### config.mk
export PLATFORM = asap7
export DESIGN_NAME = connected
export DESIGN_NICKNAME = d
export VERILOG_FILES = /design/src/rtl/connected.sv
export SDC_FILE = /design/constraint.sdc
export NUM_CORES = 1
export LEC_CHECK = 0
export ABC_AREA = 1
export BUFFER_PORTS_ARGS = -buffer_cell BUFx2_ASAP7_75t_R
export CORE_MARGIN = 1.2
export CORE_UTILIZATION = 45
export CORNER = BC
export DETAILED_ROUTE_END_ITERATION = 12
export HOLD_SLACK_MARGIN = 2.0
export PLACE_DENSITY = 0.66
export SYNTH_ARGS = -nofsm -noshare
export SYNTH_HDL_FRONTEND = slang
export SYNTH_SLANG_ARGS = --single-unit
### constraint.sdc
# times in ps, capacitances in fF
create_clock -name CLK -period 205 [get_ports CLK]
set_input_delay 10.25 -clock CLK [delete_from_list [all_inputs] [get_ports CLK]]
set_output_delay 10.25 -clock CLK [all_outputs]
set_load 5 [all_outputs]
### src/rtl/connected.sv
// Inverse-factorial engine: finds n such that n! equals the loaded operand.
// Two accumulators: a holds n!, b builds the next product by repeated addition.
module connected (
  input  logic        CLK,
  input  logic        RST,
  input  logic [15:0] ACCInput,
  output logic [4:0]  State,
  output logic [15:0] ACC
);

  typedef enum logic [4:0] {
    IDLE     = 5'd0,
    LOAD     = 5'd1,
    CMP      = 5'd2,
    INC      = 5'd3,
    MUL_INIT = 5'd4,
    MUL_ADD  = 5'd5,
    MUL_DONE = 5'd6,
    FOUND    = 5'd7,
    NOTFOUND = 5'd8
  } state_t;

  state_t      st;
  logic [15:0] x;
  logic [15:0] a;
  logic [15:0] b;
  logic [15:0] n;
  logic [15:0] k;
  logic [16:0] sum;

  assign State = st;
  assign sum   = {1'b0, b} + {1'b0, a};

  always_ff @(posedge CLK or negedge RST) begin
    if (!RST) begin
      st  <= IDLE;
      ACC <= 16'd0;
      x   <= 16'd0;
      a   <= 16'd0;
      b   <= 16'd0;
      n   <= 16'd0;
      k   <= 16'd0;
    end else begin
      case (st)
        IDLE: begin
          st <= LOAD;
        end
        LOAD: begin
          x   <= ACCInput;
          a   <= 16'd1;
          n   <= 16'd1;
          ACC <= 16'd1;
          st  <= CMP;
        end
        CMP: begin
          if (a == x) begin
            ACC <= n;
            st  <= FOUND;
          end else if (a > x) begin
            ACC <= 16'hFFFF;
            st  <= NOTFOUND;
          end else begin
            ACC <= n;
            st  <= INC;
          end
        end
        INC: begin
          n   <= n + 16'd1;
          ACC <= n + 16'd1;
          st  <= MUL_INIT;
        end
        MUL_INIT: begin
          b   <= 16'd0;
          k   <= n;
          ACC <= n;
          st  <= MUL_ADD;
        end
        MUL_ADD: begin
          b <= sum[15:0];
          k <= k - 16'd1;
          // carry out means n! no longer fits, so no larger n can match
          if (sum[16]) begin
            ACC <= 16'hFFFF;
            st  <= NOTFOUND;
          end else if (k == 16'd1) begin
            ACC <= n;
            st  <= MUL_DONE;
          end else begin
            ACC <= n;
          end
        end
        MUL_DONE: begin
          a   <= b;
          ACC <= n;
          st  <= CMP;
        end
        FOUND: begin
          ACC <= n;
        end
        NOTFOUND: begin
          ACC <= 16'hFFFF;
        end
        default: begin
          st <= IDLE;
        end
      endcase
    end
  end

endmodule

==> impl_metrics.toml, run 1 <==
[route]
via_per_inst = 6.27
antenna_left = 0
drt_iter0_markers = 160
first_pass_iters = 4
drc = 0
wire_per_inst_um = 1.73
wl_mm = 2.02
vias = 7326

[finish]
layout-drive-gt1-share_pct = 35.5
syn2layout_area_growth_pct = 27.0
num_antenna_cells = 0
regArea_um2 = 37.9
nNetsFinal = 1075
layout.cells.most_common_list = "137 x BUFx3, 105 x INVx1, 100 x DFFASRHQNx1, 100 x TIEHIx1, 91 x BUFx2"
layout_commonest_cell = "BUFx3"
fill_cells = 1236
multi_input_area_um2 = 53.6
finalCoreUtilization_pct = 58.6

[timing]
max-slew-margin-rel_pct = 79.3
holdWs_ps = 5.34
min_period_ps = 218
fin_worst_skew_ps = 4.42
setup_ws_ps = -13.0
rsz0062_at_grt = "true"
finalHoldViolations = 0
tightest_slew_ps = 66.4
min_period_over_period_pct = 106
max_freq_mhz = 4590
setup_viol = 27
slew_violations = 0

[pwr]
p_per_area_nw_per_um2 = 30600
leakage_nw = 74.2
ir_drop_uv = 10300

[floorplan]
rows = 54
ios = 39
die_height_um = 17.3
core_area_um2 = 216
die_x_um = 17.3
die_area_um2 = 298
initial_core_util_pct = 46.1

[clocking]
cts-htree-levels = 3
clkSinkCount = 100
path_clk_slew_ps = 24
numCtsBuffers = 9
clk-insertion-delay-late_ps = 51
root_buffer = "BUFx4"
cts_tree = "done"
clk_path_buf_depth = 2

[worst_setup_path]
reg2regPathDepth = 10
cp-start-kind = "register"
endpoint_kind = "register"
crit_type = "reg -> reg"
path_max_fanout = 3
critPathRequiredTime_ps = 241
crit_arrival_ps = 254
critPathLaunch = "a[0]"
rr_startpoint = "a[0]"
r2r_slack_ps = -13
r2r-end = "b[8]"

[placed_design]
dp_hpwl_mm = 1.52
routabilityCongestion = 0.558
io_buffer_count = 37

[logic_synthesis]
ys_seq_elements = 100
synth_xor_area_share_pct = 6.74
synth_adder_area_share_pct = 0.469
synth_cell_types = 50
synth_compound_area_share_pct = 23.9
synthSimpleGateAreaFrac_pct = 22.4
synthFlopType = "DFFASRHQNx1"
synthArstFlopShare_pct = 100
ys_seq_area_share_pct = 38.1
synthCells = 735
postSynthAreaPerCell_um2 = 0.135
ys_warn_count = 1
syn-cell-area_um2 = 99.5
synth_comb_area_leader = "compound AO/OA/AOI/OAI gates"

[global_routing]
grt_max_degree = 35
grt_overflow_total = 0
grt_pass1_vias = 6890
grt_pass1_wl_mm = 3.36
track_usage_pct = 8.58

[min_path]
min_to = "x[14]"
min_path_cells = 5
worst_hold_path_type = "in -> reg"
worstHoldStart = "ACCInput[14]"

[outcome]
outcome = "finished with violations"
failed_checks = "negative setup slack"

[job]
drv_cap = 0
-- cell families after synthesis --
kind of cell             after synthesis
other                                  2
adder cells (fa/ha/maj)                3
AO/OA/AOI/OAI                        214
XOR/XNOR                              41
buffers and inverters                151
AND/OR/NAND/NOR                      224
flip-flops                           100
-- Yosys cell counts, types with 2 or more instances --
| cell type | count | share of area, % |
|---|---|---|
| XNOR2x2 | 11 | 1.8 |
| OR4x1 | 2 | 0.21 |
| NAND3x1 | 5 | 0.81 |
| DFFASRHQNx1 | 100 | 38 |
| OA21x2 | 13 | 1.3 |
| AO21x1 | 64 | 5.6 |
| NOR2x1 | 89 | 7.8 |
| AND4x1 | 2 | 0.21 |
| NOR2x2 | 12 | 1.8 |
| BUFx4f | 2 | 0.23 |
| OAI21x1 | 36 | 4.2 |
| NOR3x1 | 3 | 0.48 |
| AOI211x1 | 2 | 0.35 |
| AO22x1 | 24 | 3.2 |
| NAND2x2 | 9 | 1.3 |
| INVx1 | 110 | 4.8 |
| AND2x2 | 15 | 1.3 |
| OAI22x1 | 5 | 0.73 |
| AOI21x1 | 45 | 5.3 |
| MAJx2 | 2 | 0.26 |
| BUFx3 | 3 | 0.26 |
| INVx2 | 11 | 0.64 |
| AND3x4 | 3 | 0.62 |
| AO221x1 | 6 | 0.88 |
| NAND2x1 | 56 | 4.9 |
| BUFx2 | 18 | 1.3 |
| XOR2x2 | 21 | 3.4 |
| AO32x1 | 8 | 0.94 |
| XOR2x1 | 8 | 1.4 |
| AND3x1 | 23 | 2.0 |
| OA211x2 | 8 | 0.94 |
-- routing by layer --
| layer | global-route usage, % | up-vias | wire (µm) |
|---|---|---|---|
| M2 | 21.8 | 4049 | 850 |
| M4 | 1.82 | 41 | 168 |
| M7 | 0 | - | 0 |
| M1 | - | 2908 | - |
| M5 | 1.72 | 0 | 36 |
| M6 | 0 | 0 | 0 |
| M3 | 16.7 | 328 | 969 |
-- flip-flops by register name, indices dropped and copies added (netlist names) --
signal / count
a: 16
n: 16
State: 4
x: 16
b: 16
k: 16
ACC: 16
-- where the power goes --
group,internal (mW),switching (mW)
sequential,0.865,0.175
combinational,1.13,1.32
clock,0.129,0.249
total,2.13,1.74
-- stage by stage --
stage | setup WS (ps) | total power [mW] | TNS, ps | cells | instance area [µm²]
floorplan | -18.3 | 2.78 | -307 | 834 | 104
global placement | -11.0 | 3.36 | -184 | 1083 | 119
detailed placement | -15.1 | 3.37 | -276 | 1083 | 119
CTS | -13.5 | 3.85 | -256 | 1158 | 125
global route | -21.6 | 4.02 | -514 | 1168 | 126
finish | -13.0 | 3.86 | -229 | 1168 | 126
-- worst max path at each step --
stage | to | cells past startpoint
final | b[8] | 10
after global routing | ACC[9] | 10
after CTS | State[1] | 12
after detailed placement | ACC[9] | 10
after global placement | ACC[3] | 10
after floorplan | ACC[0] | 11
-- worst max-delay path, cell delays in order, from the launching register on --
cell	delay, ps
DFFASRHQNx1	51
NOR2x2	14
FAx1	29
INVx1	12
NAND2x1	13
AOI21x1	11
AOI21x1	14
BUFx3	15
NOR2x1	7
XOR2x2	24
AO22x1	15
-- cell type report --
type / instances / share of cell area, %
repair buffers: 236 / 15.8
inverters: 125 / 4.70
multi-input cells: 483 / 42.4
well taps: 108 / 2.49
clock buffers: 11 / 0.842
tie cells: 101 / 3.50
clock inverters: 4 / 0.254
flip-flops and latches: 100 / 30.0
-- what timing repair did --
item,CTS,global route
setup buffers,7,10
gates resized for setup,4,5
endpoints found under the setup margin,34,38
endpoints found under the hold margin,36,0
pin swaps,15,12
hold buffers,52,0
gates cloned,1,0
No activity file was read; power rests on OpenSTA's default activity.
==> run 2, diff against run 1 <==
--- a/config.mk
+++ b/config.mk
@@ -11,8 +11,10 @@
 export CORE_UTILIZATION = 45
 export CORNER = BC
 export DETAILED_ROUTE_END_ITERATION = 12
+export GPL_ROUTABILITY_DRIVEN = 0
 export HOLD_SLACK_MARGIN = 2.0
 export PLACE_DENSITY = 0.66
+export REMOVE_ABC_BUFFERS = 1
 export SYNTH_ARGS = -nofsm -noshare
 export SYNTH_HDL_FRONTEND = slang
 export SYNTH_SLANG_ARGS = --single-unit
==> constraint.sdc (replaced) <==
# times in ps, capacitances in fF
create_clock -name CLK -period 205 [get_ports CLK]
set_input_delay 0 -clock CLK [delete_from_list [all_inputs] [get_ports CLK]]
set_output_delay 0 -clock CLK [all_outputs]
set_load 5 [all_outputs]
==> impl_metrics.toml, run 2 (synthesis results as in run 1) <==
[outcome]
outcome = "finished with violations"
failed_checks = "negative setup slack"

[job]
drv_cap = 0

[finish]
fin_area_um2 = 128
fill_cells = 1269
syn2layout_area_growth_pct = 28.5
regArea_um2 = 37.9
nNetsFinal = 1092
final_cells = 1186
layout_commonest_cell = "BUFx3"
finalCoreUtilization_pct = 59.2
layout-drive-gt1-share_pct = 36.5
layout.cells.most_common_list = "139 x BUFx3, 108 x BUFx2, 107 x INVx1, 100 x DFFASRHQNx1, 100 x TIEHIx1"
multi_input_area_um2 = 53.9
num_antenna_cells = 0

[clocking]
clk_path_buf_depth = 2
clk-insertion-delay-late_ps = 51
root_buffer = "BUFx4"
cts_tree = "done"
path_clk_slew_ps = 24
numCtsBuffers = 9
cts-htree-levels = 3
clkSinkCount = 100

[timing]
tightest_slew_ps = 149
min_period_ps = 219
rsz0062_at_grt = "true"
min_period_over_period_pct = 107
setup_viol = 29
max_freq_mhz = 4570
max-slew-margin-rel_pct = 53.4
slew_violations = 0
fin_worst_skew_ps = 4.69
setup_ws_ps = -13.9
setup_tns_ps = -289
finalHoldViolations = 0

[floorplan]
initial_core_util_pct = 46.1
rows = 54
ios = 39
die_height_um = 17.3
core_area_um2 = 216
die_x_um = 17.3
die_area_um2 = 298

[global_routing]
track_usage_pct = 8.50
grt_overflow_total = 0
grt_max_degree = 100
grt_pass1_wl_mm = 3.31
grt_pass1_vias = 6904

[worst_setup_path]
critPathTopFamily = "simple AND/OR/NAND/NOR gates"
crit_slowest_cell = "DFFASRHQNx1"
endpoint_kind = "register"
path_max_fanout = 8
crit_arrival_ps = 256
critPathRequiredTime_ps = 242
path_cells = "XOR2x2, NOR2x1, NAND2x2, INVx2, NAND2x2, NOR2x2, NOR3x2, INVx2, AND2x6, AOI21x1"
worst-path-buf-inv = 2
cp-start-kind = "register"
crit_type = "reg -> reg"
cp_slowest_stage_delay_ps = 57

[route]
drt-m2-wl_um = 850
first_pass_iters = 4
vias = 7485
wl_m4_um = 171
m3_wirelength_um = 983
wire_per_inst_um = 1.72
via_per_inst = 6.31
wl_mm = 2.04
antenna_left = 0
drt_iter0_markers = 113
drc = 0

[pwr]
leakage_nw = 75.2
p_total_mw = 3.90
p_per_area_nw_per_um2 = 30600
ir_drop_uv = 10700

[placed_design]
numPlacedInstances = 1081
dp_hpwl_mm = 1.45
io_buffer_count = 37
placed_cell_area_um2 = 119

[min_path]
worst_hold_path_type = "in -> reg"
## run 2: cell types whose count changed in the layout (fill, tap and decap cells not counted), moves of 2 or more
cell,before,now
BUFx3,137,139
INVx1,105,107
BUFx6f,10,6
INVx2,16,14
INVx4,3,1
INVx5,1,3
BUFx2,91,108
## run 2: metrics by stage
| step | setup slack [ps] | hold slack, ps |
|---|---|---|
| 3_3_place_gp | -12.7 | -6.27 |
| 4_1_cts | -17.4 | 4.71 |
| 6_report | -13.9 | 6.38 |
| 5_1_grt | -23.0 | 4.46 |
| 2_1_floorplan | -108 | -16.9 |
| 3_5_place_dp | -17.3 | -6.16 |
## run 2: report_power, final
part | leakage (nW) | internal [mW] | switching (mW)
clock | 1.19 | 0.150 | 0.266
combinational | 63.4 | 1.12 | 1.32
sequential | 10.6 | 0.865 | 0.177
total | 75.2 | 2.14 | 1.77
## run 2: cell type report
| cell class | instances | share of cell area (%) |
|---|---|---|
| clock inverters | 5 | 0.331 |
| tie cells | 101 | 3.46 |
| multi-input cells | 483 | 42.1 |
| well taps | 108 | 2.46 |
| clock buffers | 11 | 0.913 |
| inverters | 125 | 4.62 |
| repair buffers | 253 | 16.4 |
| flip-flops and latches | 100 | 29.7 |
## run 2: worst paths after layout
check	slack, ps	end	start	cells past startpoint
max in group asynchronous	131	ACC[9]	RST	7
max	-14	ACC[13]	a[6]	10
max reg2reg	-14	ACC[13]	a[6]	10
min	6	x[9]	ACCInput[9]	6
min reg2reg	44	k[7]	k[7]	1
min in group asynchronous	9	x[11]	RST	7
## run 2: routing by layer
layer,part of all wire [%],GRT usage [%]
M7,0,0
M6,0,0
M5,1.9,1.82
M4,8.4,1.54
M3,48,16.6
M2,42,21.6
## run 2: repair_timing
item                                    4_1_cts  5_1_grt
gates cloned                                  1        0
hold endpoints to repair                    116        0
hold buffers                                 70        0
pin swaps                                    15       20
resized for setup                             2       11
endpoints found under the setup margin       31       46
setup buffers                                 5       13
## run 2: worst register-to-register path: cells and delay by family, from the launching register on
| kind | cells | stage delay [ps] |
|---|---|---|
| simple gates | 6 | 85 |
| flops | 1 | 57 |
| xor+xnor | 1 | 30 |
| buf+inv | 2 | 18 |
| compound gates | 1 | 15 |
==> run 3, diff against run 2 <==
--- a/config.mk
+++ b/config.mk
@@ -12,8 +12,9 @@
 export CORNER = BC
 export DETAILED_ROUTE_END_ITERATION = 12
 export GPL_ROUTABILITY_DRIVEN = 0
+export GPL_TIMING_DRIVEN = 0
 export HOLD_SLACK_MARGIN = 2.0
-export PLACE_DENSITY = 0.66
+export PLACE_DENSITY = 0.75
 export REMOVE_ABC_BUFFERS = 1
 export SYNTH_ARGS = -nofsm -noshare
 export SYNTH_HDL_FRONTEND = slang
==> impl_metrics.toml, run 3 (synthesis results as in run 1) <==
[outcome]
outcome = "finished with violations"
failed_checks = "negative setup slack"

[finish]
layout-drive-gt1-share_pct = 34.2
finalCoreUtilization_pct = 57.9
layout_commonest_cell = "BUFx2"
nNetsFinal = 1037
syn2layout_area_growth_pct = 25.7
fill_cells = 1105
layout.cells.most_common_list = "106 x BUFx2, 103 x INVx1, 100 x DFFASRHQNx1, 100 x TIEHIx1, 87 x NOR2x1"
num_antenna_cells = 0
fin_area_um2 = 125

[pwr]
clkPwrFrac_pct = 11.7
ir_drop_uv = 9180
power_switching_mw = 1.79
p_per_area_nw_per_um2 = 31100
p_total_mw = 3.88
switching_share_pct = 46.1
leakage_nw = 71.0
p_comb_share_pct = 60.8
intPower_mw = 2.09
seqPwrFrac_pct = 27.5

[placed_design]
dp_hpwl_mm = 1.30
dp_worst_setup_slack_ps = -166
placed_cell_area_um2 = 108
io_buffer_count = 37

[floorplan]
rows = 54
die_height_um = 17.3
core_area_um2 = 216
initial_core_util_pct = 46.1
die_area_um2 = 298
die_x_um = 17.3
ios = 39

[timing]
setup_tns_ps = -464
finalHoldViolations = 0
setup_viol = 32
fin_worst_skew_ps = 5.12
min_period_over_period_pct = 110
setup_ws_ps = -21.3
max-slew-margin-rel_pct = 68.8
slew_violations = 0
rsz0062_at_grt = "true"
tightest_slew_ps = 99.7
max_freq_mhz = 4420
min_period_ps = 226

[global_routing]
grt_max_degree = 41
grt_overflow_total = 0
track_usage_pct = 8.34
grt_pass1_wl_mm = 3.27
grt_pass1_vias = 6806

[clocking]
clk_path_buf_depth = 2
clkSinkCount = 100
path_clk_slew_ps = 24
numCtsBuffers = 9
root_buffer = "BUFx4"
cts_tree = "done"
cts-htree-levels = 3
clk-insertion-delay-late_ps = 53

[route]
vias = 7419
drc = 0
first_pass_iters = 4
drt_iter0_markers = 178
antenna_left = 0
wl_mm = 2.03
wire_per_inst_um = 1.79
via_per_inst = 6.56

[min_path]
worst_hold_path_type = "in -> async"

[worst_setup_path]
crit_arrival_ps = 264
crit_type = "reg -> reg"
endpoint_kind = "register"
cp-start-kind = "register"
path_max_fanout = 8
critPathRequiredTime_ps = 243

[job]
drv_cap = 0
==> run 3: final cells by class <==
type / instances / area, µm² / area share, %
Clock inverter: 6 / 1.05 / 0.840
Tap cell: 108 / 3.15 / 2.52
Multi-Input combinational cell: 484 / 54.5 / 43.6
Tie cell: 101 / 4.42 / 3.53
Timing Repair Buffer: 197 / 16.7 / 13.4
Sequential cell: 100 / 37.9 / 30.3
Inverter: 125 / 6.04 / 4.83
Clock buffer: 10 / 1.15 / 0.922
==> run 3: what timing repair did <==
item                                    4_1_cts  5_1_grt
endpoints found under the setup margin       98       55
pin swaps                                    37       29
hold buffers                                 69        0
setup buffers                                65       25
gates resized for setup                      27        8
hold endpoints to repair                     43        0
cloned                                        2        0
==> run 3: per-layer routing <==
metal	up-vias	global-route usage (%)	wire (µm)	share of wire [%]
M6	0	0	0	0
M3	419	17.7	1040	52
M1	2839	-	-	-
M2	4109	19.5	741	37
M5	0	1.90	45	2.2
M4	52	1.35	196	9.7
M7	-	0	0	0
==> run 3: worst paths after layout <==
path,start,slack (ps),to,cells past startpoint
min,RST,2,ACC[12],5
max reg2reg,a[6],-21,State[3],10
min in group CLK,ACCInput[12],6,x[12],6
max,a[6],-21,State[3],10
min reg2reg,k[7],43,k[7],1
max in group asynchronous,RST,166,b[9],6
==> run 3: power groups by stage <==
stage / sequential (mW) / clock (mW) / combinational (mW)
6_report: 1.07 / 0.455 / 2.36
5_1_grt: 1.08 / 0.480 / 2.46
4_1_cts: 1.07 / 0.460 / 2.27
3_5_place_dp: 1.17 / 0 / 1.83
3_3_place_gp: 1.17 / 0 / 1.81
2_1_floorplan: 1.14 / 0 / 1.56
==> run 3: critical path: stages, from the launching register on <==
cell	delay, ps
DFFASRHQNx1	60
NOR2x1	18
AOI21x1	23
NAND2x2	16
INVx2	7
OAI21x1	7
NAND3x1	9
OAI21x1	15
NAND2x1	17
AND2x4	26
NAND2x1	12
==> run 3: stage by stage <==
step / hold WS (ps) / std cells
floorplan: -16.9 / 808
global placement: 14.7 / 953
detailed placement: 14.8 / 955
CTS: 3.27 / 1107
global route: 2.27 / 1131
finish: 1.54 / 1131
